`src/rtl/traffic_sensor_frontend.sv`:
```
// Traffic sensor front end: synchronizes raw road detectors, keeps per-road
// saturating queue counts and qualifies the emergency-vehicle request.
`timescale 1ns/1ps
module traffic_sensor_frontend #(
    parameter int CNT_W    = 16,
    parameter int DEB_CYC  = 4,
    parameter int EMG_HOLD = 8
) (
    input  logic             clk,
    input  logic             rst,
    input  logic [2:0]       arr,
    input  logic [2:0]       dep,
    input  logic             emerg_req,
    input  logic             clr,
    output logic [CNT_W-1:0] traffic1,
    output logic [CNT_W-1:0] traffic2,
    output logic [CNT_W-1:0] traffic3,
    output logic             emerg,
    output logic [2:0]       ovf
);

    localparam logic [CNT_W-1:0] CNT_MAX  = {CNT_W{1'b1}};
    localparam logic [8:0]       DEB_LIM  = 9'(DEB_CYC);
    localparam logic [8:0]       HOLD_LIM = 9'(EMG_HOLD);

    typedef enum logic [1:0] {IDLE, QUAL, ACTIVE, HOLD} state_t;

    logic [2:0] arr_s1_reg, arr_s2_reg, arr_d_reg;
    logic [2:0] dep_s1_reg, dep_s2_reg, dep_d_reg;
    logic       req_s1_reg, req_s2_reg;
    logic [2:0] arr_ev, dep_ev;

    state_t     state_reg;
    logic [7:0] ctr_reg;
    logic [8:0] ctr_inc;
    logic       emerg_reg;

    logic [CNT_W-1:0] cnt_all [3];

    // Two synchronizer flops per raw input, plus a third stage for edge detection.
    always_ff @(posedge clk or negedge rst) begin
        if (!rst) begin
            arr_s1_reg <= '0;
            arr_s2_reg <= '0;
            arr_d_reg  <= '0;
            dep_s1_reg <= '0;
            dep_s2_reg <= '0;
            dep_d_reg  <= '0;
            req_s1_reg <= 1'b0;
            req_s2_reg <= 1'b0;
        end else begin
            arr_s1_reg <= arr;
            arr_s2_reg <= arr_s1_reg;
            arr_d_reg  <= arr_s2_reg;
            dep_s1_reg <= dep;
            dep_s2_reg <= dep_s1_reg;
            dep_d_reg  <= dep_s2_reg;
            req_s1_reg <= emerg_req;
            req_s2_reg <= req_s1_reg;
        end
    end

    assign arr_ev = arr_s2_reg & ~arr_d_reg;
    assign dep_ev = dep_s2_reg & ~dep_d_reg;

    genvar gi;
    generate
        for (gi = 0; gi < 3; gi++) begin : g_road
            logic [CNT_W-1:0] cnt_reg;
            logic             ovf_reg;

            // Simultaneous arrival and departure cancel; saturate at both ends.
            always_ff @(posedge clk or negedge rst) begin
                if (!rst) begin
                    cnt_reg <= '0;
                    ovf_reg <= 1'b0;
                end else if (clr) begin
                    cnt_reg <= '0;
                    ovf_reg <= 1'b0;
                end else if (arr_ev[gi] && !dep_ev[gi]) begin
                    if (cnt_reg == CNT_MAX)
                        ovf_reg <= 1'b1;
                    else
                        cnt_reg <= cnt_reg + CNT_W'(1);
                end else if (dep_ev[gi] && !arr_ev[gi] && cnt_reg != '0) begin
                    cnt_reg <= cnt_reg - CNT_W'(1);
                end
            end

            assign cnt_all[gi] = cnt_reg;
            assign ovf[gi]     = ovf_reg;
        end
    endgenerate

    assign traffic1 = cnt_all[0];
    assign traffic2 = cnt_all[1];
    assign traffic3 = cnt_all[2];

    assign ctr_inc = {1'b0, ctr_reg} + 9'd1;

    // emerg follows the state one cycle late; the shared counter debounces in
    // QUAL and times the release in HOLD.
    always_ff @(posedge clk or negedge rst) begin
        if (!rst) begin
            state_reg <= IDLE;
            ctr_reg   <= 8'd0;
            emerg_reg <= 1'b0;
        end else begin
            emerg_reg <= (state_reg == ACTIVE) || (state_reg == HOLD);
            case (state_reg)
                IDLE: begin
                    if (req_s2_reg) begin
                        state_reg <= QUAL;
                        ctr_reg   <= 8'd1;
                    end
                end
                QUAL: begin
                    if (!req_s2_reg) begin
                        state_reg <= IDLE;
                    end else begin
                        ctr_reg <= ctr_inc[7:0];
                        if (ctr_inc >= DEB_LIM)
                            state_reg <= ACTIVE;
                    end
                end
                ACTIVE: begin
                    if (!req_s2_reg) begin
                        state_reg <= HOLD;
                        ctr_reg   <= 8'd1;
                    end
                end
                HOLD: begin
                    if (req_s2_reg) begin
                        state_reg <= ACTIVE;
                    end else begin
                        ctr_reg <= ctr_inc[7:0];
                        if (ctr_inc >= HOLD_LIM)
                            state_reg <= IDLE;
                    end
                end
                default: state_reg <= IDLE;
            endcase
        end
    end

    assign emerg = emerg_reg;

endmodule

```
`config.mk`:
```
export PLATFORM = asap7
export DESIGN_NAME = traffic_sensor_frontend
export DESIGN_NICKNAME = d
export VERILOG_FILES = /design/src/rtl/traffic_sensor_frontend.sv
export SDC_FILE = /design/constraint.sdc
export NUM_CORES = 1
export LEC_CHECK = 0
export BUFFER_PORTS_ARGS = -buffer_cell BUFx2_ASAP7_75t_R
export CAP_MARGIN = 20
export CORE_ASPECT_RATIO = 1.2
export CORE_MARGIN = 1
export CORE_UTILIZATION = 50
export CORNER = TC
export DETAILED_ROUTE_END_ITERATION = 10
export GPL_ROUTABILITY_DRIVEN = 0
export PLACE_DENSITY = 0.79
export SLEW_MARGIN = 15
export SYNTH_ARGS = -nofsm -noshare
export SYNTH_HDL_FRONTEND = slang
export SYNTH_SLANG_ARGS = --single-unit
```
`constraint.sdc`:
```
# times in ps, capacitances in fF
create_clock -name clk -period 540 [get_ports clk]
set_input_delay 27 -clock clk [delete_from_list [all_inputs] [get_ports clk]]
set_output_delay 27 -clock clk [all_outputs]
set_load 1 [all_outputs]
```
After elaboration in Yosys (flattened, before gate mapping)
Index checks and enable logic that the tools add are counted.
Widths: inputs -> output; s select.
{"block": "word_totals", "latch_bits": 0, "rom_bits": 0, "n_memories": 0, "reg_bits": 82, "wordCells": 115, "ramBits": 0}
{"block": "classes", "n_div": 0, "n_bitwise": 4, "magnitude_cmp": 2, "mul": 0, "eq_ne": 15, "reduce_logical": 37, "n_mux": 33, "addsub": 7, "shift": 0}
{"op": "$mux 16", "n": 12}
{"op": "$add 16x1->16 const B", "n": 3}
{"op": "$eq 16x16->1 const B", "n": 3}
{"op": "$reduce_bool 16->1", "n": 3}
{"op": "$sub 16x1->16 const B", "n": 3}
{"op": "$mux 8", "n": 4}
{"op": "$pmux 8 s4", "n": 1}
{"op": "$mux 2", "n": 6}
{"op": "$ne 3x3->1 const B", "n": 4}
{"op": "$reduce_and 2->1", "n": 6}
{"op": "$reduce_bool 2->1", "n": 6}
{"op": "$add 8x1->9 const B", "n": 1}
{"op": "$ge 9x3->1 const B", "n": 1}
{"op": "$ge 9x4->1 const B", "n": 1}
{"op": "$logic_and 1x1->1", "n": 9}
{"op": "$mux 1", "n": 9}
{"op": "$reduce_bool 3->1", "n": 3}
{"op": "$ne 2x2->1 const B", "n": 4}
{"op": "$pmux 2 s4", "n": 1}
{"op": "$reduce_and 4->1", "n": 2}
{"op": "$and 3x3->3", "n": 2}
{"op": "$logic_not 1->1", "n": 6}
{"op": "$not 3->3", "n": 2}
{"op": "$eq 2x2->1 const B", "n": 2}
{"op": "other kinds (4)", "n": 4}

Depth between registers and ports, before layout
Gate-level depths: netlist (run 1).
{"block": "logic_depth", "ltp_word": 8, "depth_mapped": 14}

Worst setup path before layout (run 1)
No wires, ideal clock.
{"block": "synth_timing", "kind": "register to register", "from": "reg arr_s2_reg[1]", "to": "reg g_road[1].cnt_reg[6] (netlist: traffic2[6])", "slack_ps": 116.9, "path_stages_with_launch": 14, "t_arrival_ps": 397.1, "t_required_ps": 514.0, "n_path_buf": 3, "cell_sequence": "DFFASRHQNx1 -> INVx1 -> OA211x2 -> BUFx6f -> INVx5 -> BUFx3 -> BUFx3 -> FAx1 -> OR4x1 -> AO21x1 -> NAND2x1 -> XNOR2x2 -> OR3x1 -> OAI21x1"}
{"block": "synth_between", "elab_chain_cells": 6, "elab_cells_between_ends": 10}
{"item": "start, declared", "line_no": "28", "text": "logic [2:0] arr_s1_reg, arr_s2_reg, arr_d_reg;"}
{"item": "start signal, assigned", "line_no": "53", "text": "arr_s2_reg <= arr_s1_reg;"}
{"item": "$and 3x3->3 *", "line_no": "63", "text": "assign arr_ev = arr_s2_reg & ~arr_d_reg;"}
{"item": "$logic_not 1->1", "line_no": "85", "text": "end else if (dep_ev[gi] && !arr_ev[gi] && cnt_reg != '0) begin"}
{"item": "$logic_and 1x1->1 (2 in series)", "line_no": "85"}
{"item": "$reduce_bool 3->1 (no line)"}
{"item": "$reduce_and 2->1 (no line)"}
{"item": "end signal, assigned", "line_no": "84", "text": "cnt_reg <= cnt_reg + CNT_W'(1);"}
{"item": "end signal, assigned", "line_no": "86", "text": "cnt_reg <= cnt_reg - CNT_W'(1);"}
{"item": "end, declared", "line_no": "69", "text": "logic [CNT_W-1:0] cnt_reg;"}
Every way passes the cells marked *; elsewhere a longest branch is shown, timed or not.
A chain may end at the register's enable or synchronous reset.

Worst setup path after layout (run 1)
{"block": "layout_timing", "from": "reg arr_s2_reg[2]", "to": "reg g_road[2].cnt_reg[6] (netlist: traffic3[6])"}
{"block": "layout_between", "elab_chain_cells": 6, "elab_cells_between_ends": 10}
{"item": "$and 3x3->3 *", "line_no": "63"}
{"item": "$logic_not 1->1", "line_no": "85"}
{"item": "$logic_and 1x1->1 (2 in series)", "line_no": "85"}
{"item": "$reduce_bool 3->1 (no line)"}
{"item": "$reduce_and 2->1 (no line)"}
{"item": "end signal, assigned", "line_no": "84"}
{"item": "end signal, assigned", "line_no": "86"}
{"item": "end, declared", "line_no": "69"}
Marked as above.

==> flow_summary.json, run 1 <==
{
  "status": "finished with violations",
  "violated_checks": "negative hold slack",
  "postSynth.asyncResetShare_pct": 100,
  "synth_adder_area_share_pct": 0.706,
  "synth_most_common_cell": "INVx1",
  "synth_seq_cells": 82,
  "slew_headroom_pct": 32.9,
  "ioPinCount": 62,
  "clk_latency_ps": 65,
  "final_net_count": 792,
  "postSynthCellCount": 655,
  "postRouteWirelength_um": 1690,
  "critPathArrivalTime_ps": 505,
  "core_region_area_um2": 172,
  "crit_path_cell_trace": "INVx2 -> OA211x2 -> INVx2 -> FAx1 -> INVx1 -> OR3x1 -> NAND2x1 -> AO21x1 -> OA211x2 -> XNOR2x1 -> AND2x2",
  "die_y_um": 16.4,
  "power.clock.fraction_pct": 8.4,
  "cts_htree_levels": 3,
  "p_sw_w": 0.000567,
  "global_route.peak_usage_layer": "M3",
  "hp-class": "input pin to asynchronous set/reset pin",
  "cp.required_ps": 588,
  "pin_count_of_the_biggest_net_entering_global_routing": 47,
  "finalWorstSetupSlack_ps": 82.8,
  "max_freq_mhz": 2190,
  "route.detailed.vias_per_inst": 7.31,
  "yosys.area_share.xor_xnor_pct": 4.52,
  "num_antenna_cells": 0,
  "first_global_vias": 5981,
  "synthesis.area_per_instance_um2": 0.132,
  "synth.top_cell.area_share_pct": 35.9,
  "ys_seq_area_share_pct": 35.9,
  "grt_util_m3_pct": 19.9,
  "cts_inserted_buffers": 9,
  "synthSimpleGateAreaFrac_pct": 26.8,
  "main_combinational_cell_family_by_area_after_synthesis": "simple AND/OR/NAND/NOR gates",
  "cts.clk_slew.worst_paths_ps": 25,
  "finish.cell_count_without_fillers": 888,
  "std_cell_rows": 53,
  "start_util_pct": 50.5,
  "synth-main-ff-cell": "DFFASRHQNx1",
  "power-per-cell-area_mw_per_mm2": 12800,
  "cts-root-to-sink-buffers": 2,
  "cellLeakagePower_nw": 65.7,
  "yosys-top-cells-count": "INVx1, DFFASRHQNx1, AO21x1",
  "grt_overflow": 0,
  "layout.core_utilization_pct": 56.0,
  "detailedRoute.firstPassIterationCount": 4,
  "yosys.cell_types.count": 45,
  "seqPwrFrac_pct": 28.0,
  "remaining_drc_errors": 0,
  "period_minus_slack_ps": 457,
  "area_of_the_mapped_netlist_um2": 86.7,
  "final_layout_size_suffix_gt1_share_pct": 27.1,
  "timing_worst_slew_pin_value_ps": 215,
  "worst-path-buf-inv": 3,
  "cell_internal_pwr_w": 0.000665,
  "area_growth_syn_to_layout_pct": 10.8,
  "dp_cells": 851,
  "largest_area_contributor_in_the_synthesized_netlist": "DFFASRHQNx1",
  "slowest_stage": "DFFASRHQNx1",
  "port_buffers": 61,
  "crit_path_max_incr_delay_ps": 68,
  "yosys_warnings": 1,
  "clockRootBuffer": "BUFx4",
  "grt_use_m4_pct": 3.01,
  "timing.hold.ws_ps": -2.99,
  "synth_compound_gate_area_share_pct": 21.1,
  "preCtsSetupSlack_ps": 88.9,
  "synth.top_cells.by_area": "DFFASRHQNx1, INVx1, AO21x1",
  "wire_length_of_the_first_global_routing_pass_um": 2770,
  "routed-via-count": 6492,
  "die_area_um2": 230,
  "rsz_0062_raised_after_global_routing": "no",
  "wl_per_cell_um": 1.91,
  "vdd_drop_max_mv": 3.00,
  "path_class": "flip-flop to flip-flop",
  "groute.layer.m2.usage_pct": 19.4,
  "cts_tree": "done",
  "combPwrFrac_pct": 63.7,
  "number_of_nets_with_antenna_violations_after_routing": 0,
  "critical_path.top_delay_family": "compound AO/OA/AOI/OAI gates",
  "detailed_router_s_first_iteration_violation_count": 176,
  "skew_ps": 4.81,
  "timing.final.max_slew_violations": 0,
  "finalCritPeriodShare_pct": 84.7,
  "die_width_um": 14.0,
  "cts_sinks": 82,
  "setup_viol": 0,
  "worst_setup_path_start_kind": "flip-flop",
  "max_cap_viol_count": 0,
  "timing_hold_violations_final": 3,
  "cp-end-kind": "flip-flop",
  "switching_share_pct": 46.0,
  "timing.critical_path.fanout_max": 20,
  "tns_ps": 0,
  "hpwlAfterDp_um": 1220,
  "cts_repair_resize_count": 0,
  "globalRouteTotalUtil_pct": 9.13
}
[path summary, 6_finish.rpt]
kind / startpoint / endpoint / slack, ps / cells past startpoint
worst min register to register: dep_s1_reg[0] / dep_s2_reg[0] / 43 / 1
worst min-delay path: rst / traffic3[14] / -3 / 2
min in group clk: emerg_req / req_s1_reg / 11 / 4
max in group asynchronous: rst / traffic3[5] / 412 / 3
worst max register to register: arr_s2_reg[2] / traffic3[6] / 83 / 11
worst max-delay path: arr_s2_reg[2] / traffic3[6] / 83 / 11
[what timing repair did]
item | in CTS | in global routing
setup buffers | 0 | 0
endpoints found under the setup margin | 0 | 0
hold endpoints to repair | 45 | 0
hold buffers | 23 | 0
[metal layers]
metal,up-vias,wire length (um)
M1,2438,-
M2,3558,574
M3,451,889
M4,45,187
M5,0,41
M6,0,0
M7,-,0
[final cells by class]
cell class / count / area, um^2
fill: 891 / 75.5
multi-input combinational: 421 / 46.1
sequential: 82 / 31.1
timing repair buffer: 87 / 6.39
inverter: 96 / 4.33
tie: 82 / 3.59
tap: 106 / 3.09
clock buffer: 12 / 1.27
clock inverter: 2 / 0.160
[cells by family after synthesis]
kind of cell,after synthesis
simple gates,234
compound gates,160
buf+inv,151
flops,82
xor+xnor,24
fa+ha+maj,3
other cells,1
[cells in the final DEF, fill, tap and decap left out, types with 9 or more instances in the layout]
cell         Yosys  final
NOR2x1          14     14
AOI21x1         21     21
TIEHIx1          1     82
OR4x1           34     34
AND4x1          24     24
BUFx2           33     86
DFFASRHQNx1     82     82
OR3x1           32     32
AO21x1          40     40
OA21x2          28     28
OA211x2          9      9
BUFx4            0      9
INVx1           90     90
OR5x1           12     12
AND3x1          29     29
OAI21x1         25     25
AND5x1          12     12
NAND2x1         27     27
AND2x2          23     23
XNOR2x2         18     18
[through the flow]
stage	total power (W)	area, um^2
finish	0.00123	96.0
global route	0.00128	96.0
CTS	0.00123	96.0
detailed placement	0.00112	92.9
global placement	0.00111	92.9
floorplan	0.00105	90.2
[power by group through the flow]
stage	Clock, W	Combinational [W]	Sequential, W
after global placement	0	0.000766	0.000344
after floorplan	0	0.000785	0.000262
after CTS	0.000105	0.000782	0.000342
final	0.000103	0.000784	0.000345
after global routing	0.000111	0.000819	0.000350
after detailed placement	0	0.000777	0.000347
Note: power is estimated with default switching activity, not from simulation.
==> run 2: changes to the inputs <==
==> constraint.sdc (replaced) <==
# times in ps, capacitances in fF
create_clock -name clk -period 425 [get_ports clk]
set_input_delay 21.25 -clock clk [delete_from_list [all_inputs] [get_ports clk]]
set_output_delay 21.25 -clock clk [all_outputs]
set_load 1 [all_outputs]
==> run 2 against run 1 <==
The flow now finishes without violations. Count of clock-buffer cells in the layout is the same. Global-route usage grew 0.29 points. First-iteration DRC count grew 11%. Sequential cell count is the same. Worst hold slack gained 8.3 ps. Power grew 33%. Register-to-register slack lost 54 ps. Combinational power grew 42%. Clock power grew 49%. Utilization grew 2.2 points. Critical path type unchanged. Largest cell class unchanged.
==> flow_summary.json, run 2 (synthesis results as in run 1) <==
{
  "period_minus_slack_ps": 396,
  "wire_length_of_the_first_global_routing_pass_um": 2860,
  "hp-class": "input pin to flip-flop",
  "area_growth_syn_to_layout_pct": 15.1,
  "pin_count_of_the_biggest_net_entering_global_routing": 44,
  "detailedRoute.firstPassIterationCount": 4,
  "timing_hold_violations_final": 0,
  "mostFrequentLayoutCell": "BUFx2",
  "detailroute.wirelength.m3_um": 934,
  "max_cap_viol_count": 0,
  "clk_latency_ps": 67,
  "crit_path_cell_trace": "INVx1 -> OA211x2 -> INVx5 -> FAx1 -> OR4x1 -> AO21x1 -> AO22x1 -> OR3x1 -> AOI211x1 -> AO21x2",
  "cp-end-kind": "flip-flop",
  "vdd_drop_max_mv": 3.98,
  "first_global_vias": 6285,
  "tns_ps": 0,
  "seqCellArea_um2": 31.1,
  "slew_headroom_pct": 40.0,
  "critical_path.top_delay_family": "compound AO/OA/AOI/OAI gates",
  "layout.cell_area.non_filler_um2": 99.7,
  "route.detailed.vias_per_inst": 7.27,
  "grt_overflow": 0,
  "start_util_pct": 50.5,
  "cts_sinks": 82,
  "m2_length_um": 598,
  "std_cell_rows": 53,
  "max_freq_mhz": 2520,
  "layout.core_utilization_pct": 58.1,
  "globalRouteTotalUtil_pct": 9.41,
  "rsz_0062_raised_after_global_routing": "no",
  "cts_tree": "done",
  "die_width_um": 14.0,
  "cellLeakagePower_nw": 71.5,
  "cts_inserted_buffers": 9,
  "crit_path_max_incr_delay_ps": 63,
  "n_fill_cell": 912,
  "finalCritPeriodShare_pct": 93.3,
  "remaining_drc_errors": 0,
  "mostFrequentLayoutCells": "BUFx2, INVx1, DFFASRHQNx1, TIEHIx1, AO21x1",
  "finalWorstSetupSlack_ps": 28.6,
  "clockRootBuffer": "BUFx4",
  "cp.required_ps": 473,
  "placement.cell_area_um2": 95.4,
  "power-per-cell-area_mw_per_mm2": 16400,
  "wl_per_cell_um": 1.88,
  "port_buffers": 61,
  "multi_input_comb_area_um2": 46.1,
  "cts-root-to-sink-buffers": 2,
  "final_layout_size_suffix_gt1_share_pct": 30.5,
  "critPathArrivalTime_ps": 445,
  "ioPinCount": 62,
  "m4WireLength_um": 170,
  "core_region_area_um2": 172,
  "worst-path-buf-inv": 2,
  "hpwlAfterDp_um": 1280,
  "worst_setup_path_start_kind": "flip-flop",
  "setup_repair_bufs_after_cts": 0,
  "preCtsSetupSlack_ps": 39.1,
  "timing.critical_path.fanout_max": 23,
  "timing.final.max_slew_violations": 0,
  "timing.hold.ws_ps": 5.30,
  "cts.clk_slew.worst_paths_ps": 26,
  "routed-via-count": 6734,
  "postRouteWirelength_um": 1740,
  "detailed_router_s_first_iteration_violation_count": 196,
  "final_net_count": 828,
  "number_of_nets_with_antenna_violations_after_routing": 0,
  "cts_htree_levels": 3,
  "path_class": "flip-flop to flip-flop",
  "slowest_stage": "DFFASRHQNx1",
  "num_antenna_cells": 0,
  "setup_viol": 0,
  "die_y_um": 16.4,
  "timing_worst_slew_pin_value_ps": 192,
  "status": "finished, final reports clean",
  "skew_ps": 4.92,
  "die_area_um2": 230
}
## run 2: power breakdown
| group | total [W] | leakage [nW] | switching (W) | internal [W] |
|---|---|---|---|---|
| clock network | 0.000153 | 2.31 | 0.0000842 | 0.0000689 |
| logic | 0.00111 | 56.2 | 0.000565 | 0.000548 |
| registers | 0.000368 | 13.0 | 0.0000903 | 0.000277 |
| total | 0.00163 | 71.5 | 0.000739 | 0.000894 |
## run 2: tightest hold or removal path, delay by kind of cell
kind	cells	cell delay (ps)
buf+inv	2	50
compound gates	1	15
## run 2: cell type report
class / count / area share (%)
Multi-Input combinational cell: 421 / 46.2
Sequential cell: 82 / 31.2
Timing Repair Buffer: 123 / 9.50
Inverter: 96 / 4.34
Tie cell: 82 / 3.60
Tap cell: 106 / 3.10
Clock buffer: 12 / 1.48
Clock inverter: 4 / 0.585
## run 2: what timing repair did
action	CTS	global route
resized for setup	0	0
hold buffers	27	4
hold endpoints to repair	49	4
## run 2: path summary, 6_finish.rpt
| check | startpoint | end | slack [ps] | depth (start not counted) |
|---|---|---|---|---|
| min in group asynchronous | rst | traffic3[3] | 11 | 3 |
| min reg2reg | dep_s1_reg[0] | dep_s2_reg[0] | 44 | 1 |
| max | arr_s2_reg[1] | traffic2[14] | 29 | 10 |
| min | clr | g_road[0].ovf_reg | 5 | 3 |
| max in group asynchronous | rst | traffic1[11] | 304 | 4 |
| max reg2reg | arr_s2_reg[1] | traffic2[14] | 29 | 10 |
## run 2: stage by stage
step                power (W)  instances
floorplan             0.00133        736
global placement      0.00146        879
detailed placement    0.00147        879
CTS                   0.00163        922
global route          0.00170        926
finish                0.00163        926
## run 2: per-layer routing
layer	vias up	GRT usage (%)	share of wire, %
M6	0	0	0
M7	-	0	0
M5	2	2.32	2.0
M1	2513	-	-
M4	43	2.50	9.8
M3	464	20.4	54
M2	3712	20.5	34
==> run 3: changes to the inputs <==
--- a/config.mk
+++ b/config.mk
@@ -5,15 +5,17 @@
 export SDC_FILE = /design/constraint.sdc
 export NUM_CORES = 1
 export LEC_CHECK = 0
+export ABC_AREA = 1
 export BUFFER_PORTS_ARGS = -buffer_cell BUFx2_ASAP7_75t_R
 export CAP_MARGIN = 20
 export CORE_ASPECT_RATIO = 1.2
 export CORE_MARGIN = 1
 export CORE_UTILIZATION = 50
 export CORNER = TC
+export CTS_CLUSTER_DIAMETER = 5
 export DETAILED_ROUTE_END_ITERATION = 10
 export GPL_ROUTABILITY_DRIVEN = 0
-export PLACE_DENSITY = 0.79
+export PLACE_DENSITY = 0.78
 export SLEW_MARGIN = 15
 export SYNTH_ARGS = -nofsm -noshare
 export SYNTH_HDL_FRONTEND = slang
==> run 3 against run 2 <==
The flow now finishes with violations (negative hold slack). Setup slack better by 30 ps. Fmax up 8.1%. Register-to-register slack better by 30 ps. Critical path type unchanged. Largest cell class unchanged.
==> flow_summary.json, run 3 <==
{
  "preCtsSetupSlack_ps": 62.0,
  "core_region_area_um2": 186,
  "num_antenna_cells": 0,
  "postRouteWirelength_um": 1780,
  "hp-class": "input pin to asynchronous set/reset pin",
  "largest_area_contributor_in_the_synthesized_netlist": "DFFASRHQNx1",
  "cts-root-to-sink-buffers": 2,
  "yosys.area_share.xor_xnor_pct": 10.7,
  "vdd_drop_max_mv": 3.05,
  "synthSimpleGateAreaFrac_pct": 28.5,
  "worst_setup_path_start_kind": "flip-flop",
  "rsz_0062_raised_after_global_routing": "no",
  "wl_per_cell_um": 1.76,
  "route.detailed.vias_per_inst": 6.44,
  "ioPinCount": 62,
  "port_buffers": 61,
  "n_fill_cell": 1020,
  "setup_viol": 0,
  "multi_input_comb_area_um2": 56.5,
  "synth_seq_cells": 82,
  "placement.cell_area_um2": 105,
  "tns_ps": 0,
  "hpwlAfterDp_um": 1360,
  "main_combinational_cell_family_by_area_after_synthesis": "simple AND/OR/NAND/NOR gates",
  "cts_tree": "done",
  "crit-reg2reg-launch": "arr_d_reg[0]",
  "cp.required_ps": 473,
  "synth_adder_area_share_pct": 0.644,
  "cts_htree_levels": 3,
  "highest-signal-layer": "M5",
  "area_growth_syn_to_layout_pct": 14.7,
  "timing.critical_path.fanout_max": 22,
  "wire_length_of_the_first_global_routing_pass_um": 2960,
  "synthesis.area_per_instance_um2": 0.131,
  "detailedRoute.firstPassIterationCount": 3,
  "die_width_um": 14.6,
  "ys_seq_area_share_pct": 32.7,
  "final_layout_size_suffix_gt1_share_pct": 28.5,
  "max_freq_mhz": 2730,
  "finalCritPeriodShare_pct": 86.3,
  "synth_most_common_cell": "INVx1",
  "final_net_count": 913,
  "clk_latency_ps": 67,
  "status": "finished with violations",
  "area_of_the_mapped_netlist_um2": 95.0,
  "period_minus_slack_ps": 367,
  "routed-via-count": 6527,
  "cts_sinks": 82,
  "timing_worst_slew_pin_value_ps": 184,
  "detailroute.wirelength.m3_um": 960,
  "die_area_um2": 249,
  "yosys-top-cells-count": "INVx1, NAND2x1, DFFASRHQNx1",
  "yosys.cell_types.count": 36,
  "cts.clk_slew.worst_paths_ps": 29,
  "m4WireLength_um": 121,
  "power-per-cell-area_mw_per_mm2": 12700,
  "max_cap_viol_count": 0,
  "number_of_nets_with_antenna_violations_after_routing": 0,
  "timing.final.max_slew_violations": 0,
  "cts_repair_resize_count": 0,
  "pin_count_of_the_biggest_net_entering_global_routing": 46,
  "clockRootBuffer": "BUFx4",
  "die_y_um": 17.1,
  "postSynthCellCount": 728,
  "skew_ps": 5.77,
  "yosys_warnings": 1,
  "mostFrequentLayoutCell": "INVx1",
  "synth.top_cells.by_area": "DFFASRHQNx1, XOR2x2, OAI21x1",
  "cellLeakagePower_nw": 73.9,
  "timing.hold.ws_ps": -1.88,
  "synth_compound_gate_area_share_pct": 19.6,
  "detailed_router_s_first_iteration_violation_count": 84,
  "violated_checks": "negative hold slack",
  "mostFrequentLayoutCells": "INVx1, NAND2x1, BUFx2",
  "r2r_slack_ps": 58,
  "reg2reg_depth": 11,
  "seqCellArea_um2": 31.1,
  "finalWorstSetupSlack_ps": 58.2,
  "grt_overflow": 0,
  "synth.top_cell.area_share_pct": 32.7,
  "regToRegEndpoint": "traffic1[14]",
  "critPathArrivalTime_ps": 415,
  "start_util_pct": 51.1,
  "std_cell_rows": 55,
  "timing_hold_violations_final": 2,
  "synth-main-ff-cell": "DFFASRHQNx1",
  "first_global_vias": 6376,
  "cp-end-kind": "flip-flop",
  "slew_headroom_pct": 42.5,
  "path_class": "flip-flop to flip-flop",
  "cts_inserted_buffers": 9,
  "layout.cell_area.non_filler_um2": 109,
  "globalRouteTotalUtil_pct": 8.96,
  "m2_length_um": 668,
  "postSynth.asyncResetShare_pct": 100,
  "remaining_drc_errors": 0
}
==> run 3: worst max-delay path by stage <==
stage	startpoint	end	slack [ps]	depth (start not counted)
final	arr_d_reg[0]	traffic1[14]	58	11
after global routing	arr_d_reg[0]	traffic1[14]	44	11
after CTS	arr_d_reg[1]	traffic2[14]	61	11
after detailed placement	arr_d_reg[1]	traffic2[14]	62	11
after global placement	arr_d_reg[0]	traffic1[10]	69	10
after floorplan	arr_d_reg[1]	traffic2[14]	100	12
==> run 3: where the power goes <==
| part | internal [W] | switching, W |
|---|---|---|
| sequential | 0.000243 | 0.0000665 |
| clock | 0.0000472 | 0.0000927 |
| combinational | 0.000417 | 0.000513 |
| total | 0.000707 | 0.000672 |
==> run 3: critical path, stage by stage (launching register included) <==
cell and delay, ps:
DFFASRHQNx1 67, INVx1 21, NOR2x2 20, NAND2x2 56, FAx1 48, AOI21x1 34
NAND2x1 15, OAI21x1 23, NAND2x1 14, OAI21x1 17, OAI21x1 13, OAI21x1 14
==> run 3: layer usage <==
| metal | GRT usage (%) | vias to the layer above |
|---|---|---|
| M3 | 19.9 | 269 |
| M2 | 19.4 | 3638 |
| M7 | 0 | - |
| M1 | - | 2579 |
| M4 | 2.08 | 41 |
| M5 | 1.88 | 0 |
| M6 | 0 | 0 |
==> run 3: kinds of logic after synthesis <==
kind of cell	after synthesis
AO/OA/AOI/OAI	166
adder cells (fa/ha/maj)	3
flip-flops	82
other	1
AND/OR/NAND/NOR	280
buffers and inverters	133
XOR/XNOR	63
==> run 3: final cells by class <==
type                       instances  area share, %
clock inverter                     6          0.936
timing repair buffer              97           6.69
tap                              110           2.94
inverter                         116           4.91
multi-input combinational        512           51.9
tie                               82           3.29
clock buffer                       9          0.843
sequential                        82           28.5
==> run 3: per-stage QoR <==
step | utilization (%) | total power, W | cells | hold slack, ps
after global routing | 58.6 | 0.00144 | 1014 | 0.414
final | 58.6 | 0.00138 | 1014 | -1.88
after global placement | 56.4 | 0.00123 | 970 | 26.6
after detailed placement | 56.4 | 0.00124 | 970 | 26.7
after floorplan | - | 0.00112 | 809 | 0.0873
after CTS | 58.6 | 0.00138 | 1014 | 0.799
==> run 3: repair_timing <==
action	in CTS	in global routing
hold endpoints to repair	45	0
setup buffers	0	0
hold buffers	29	0
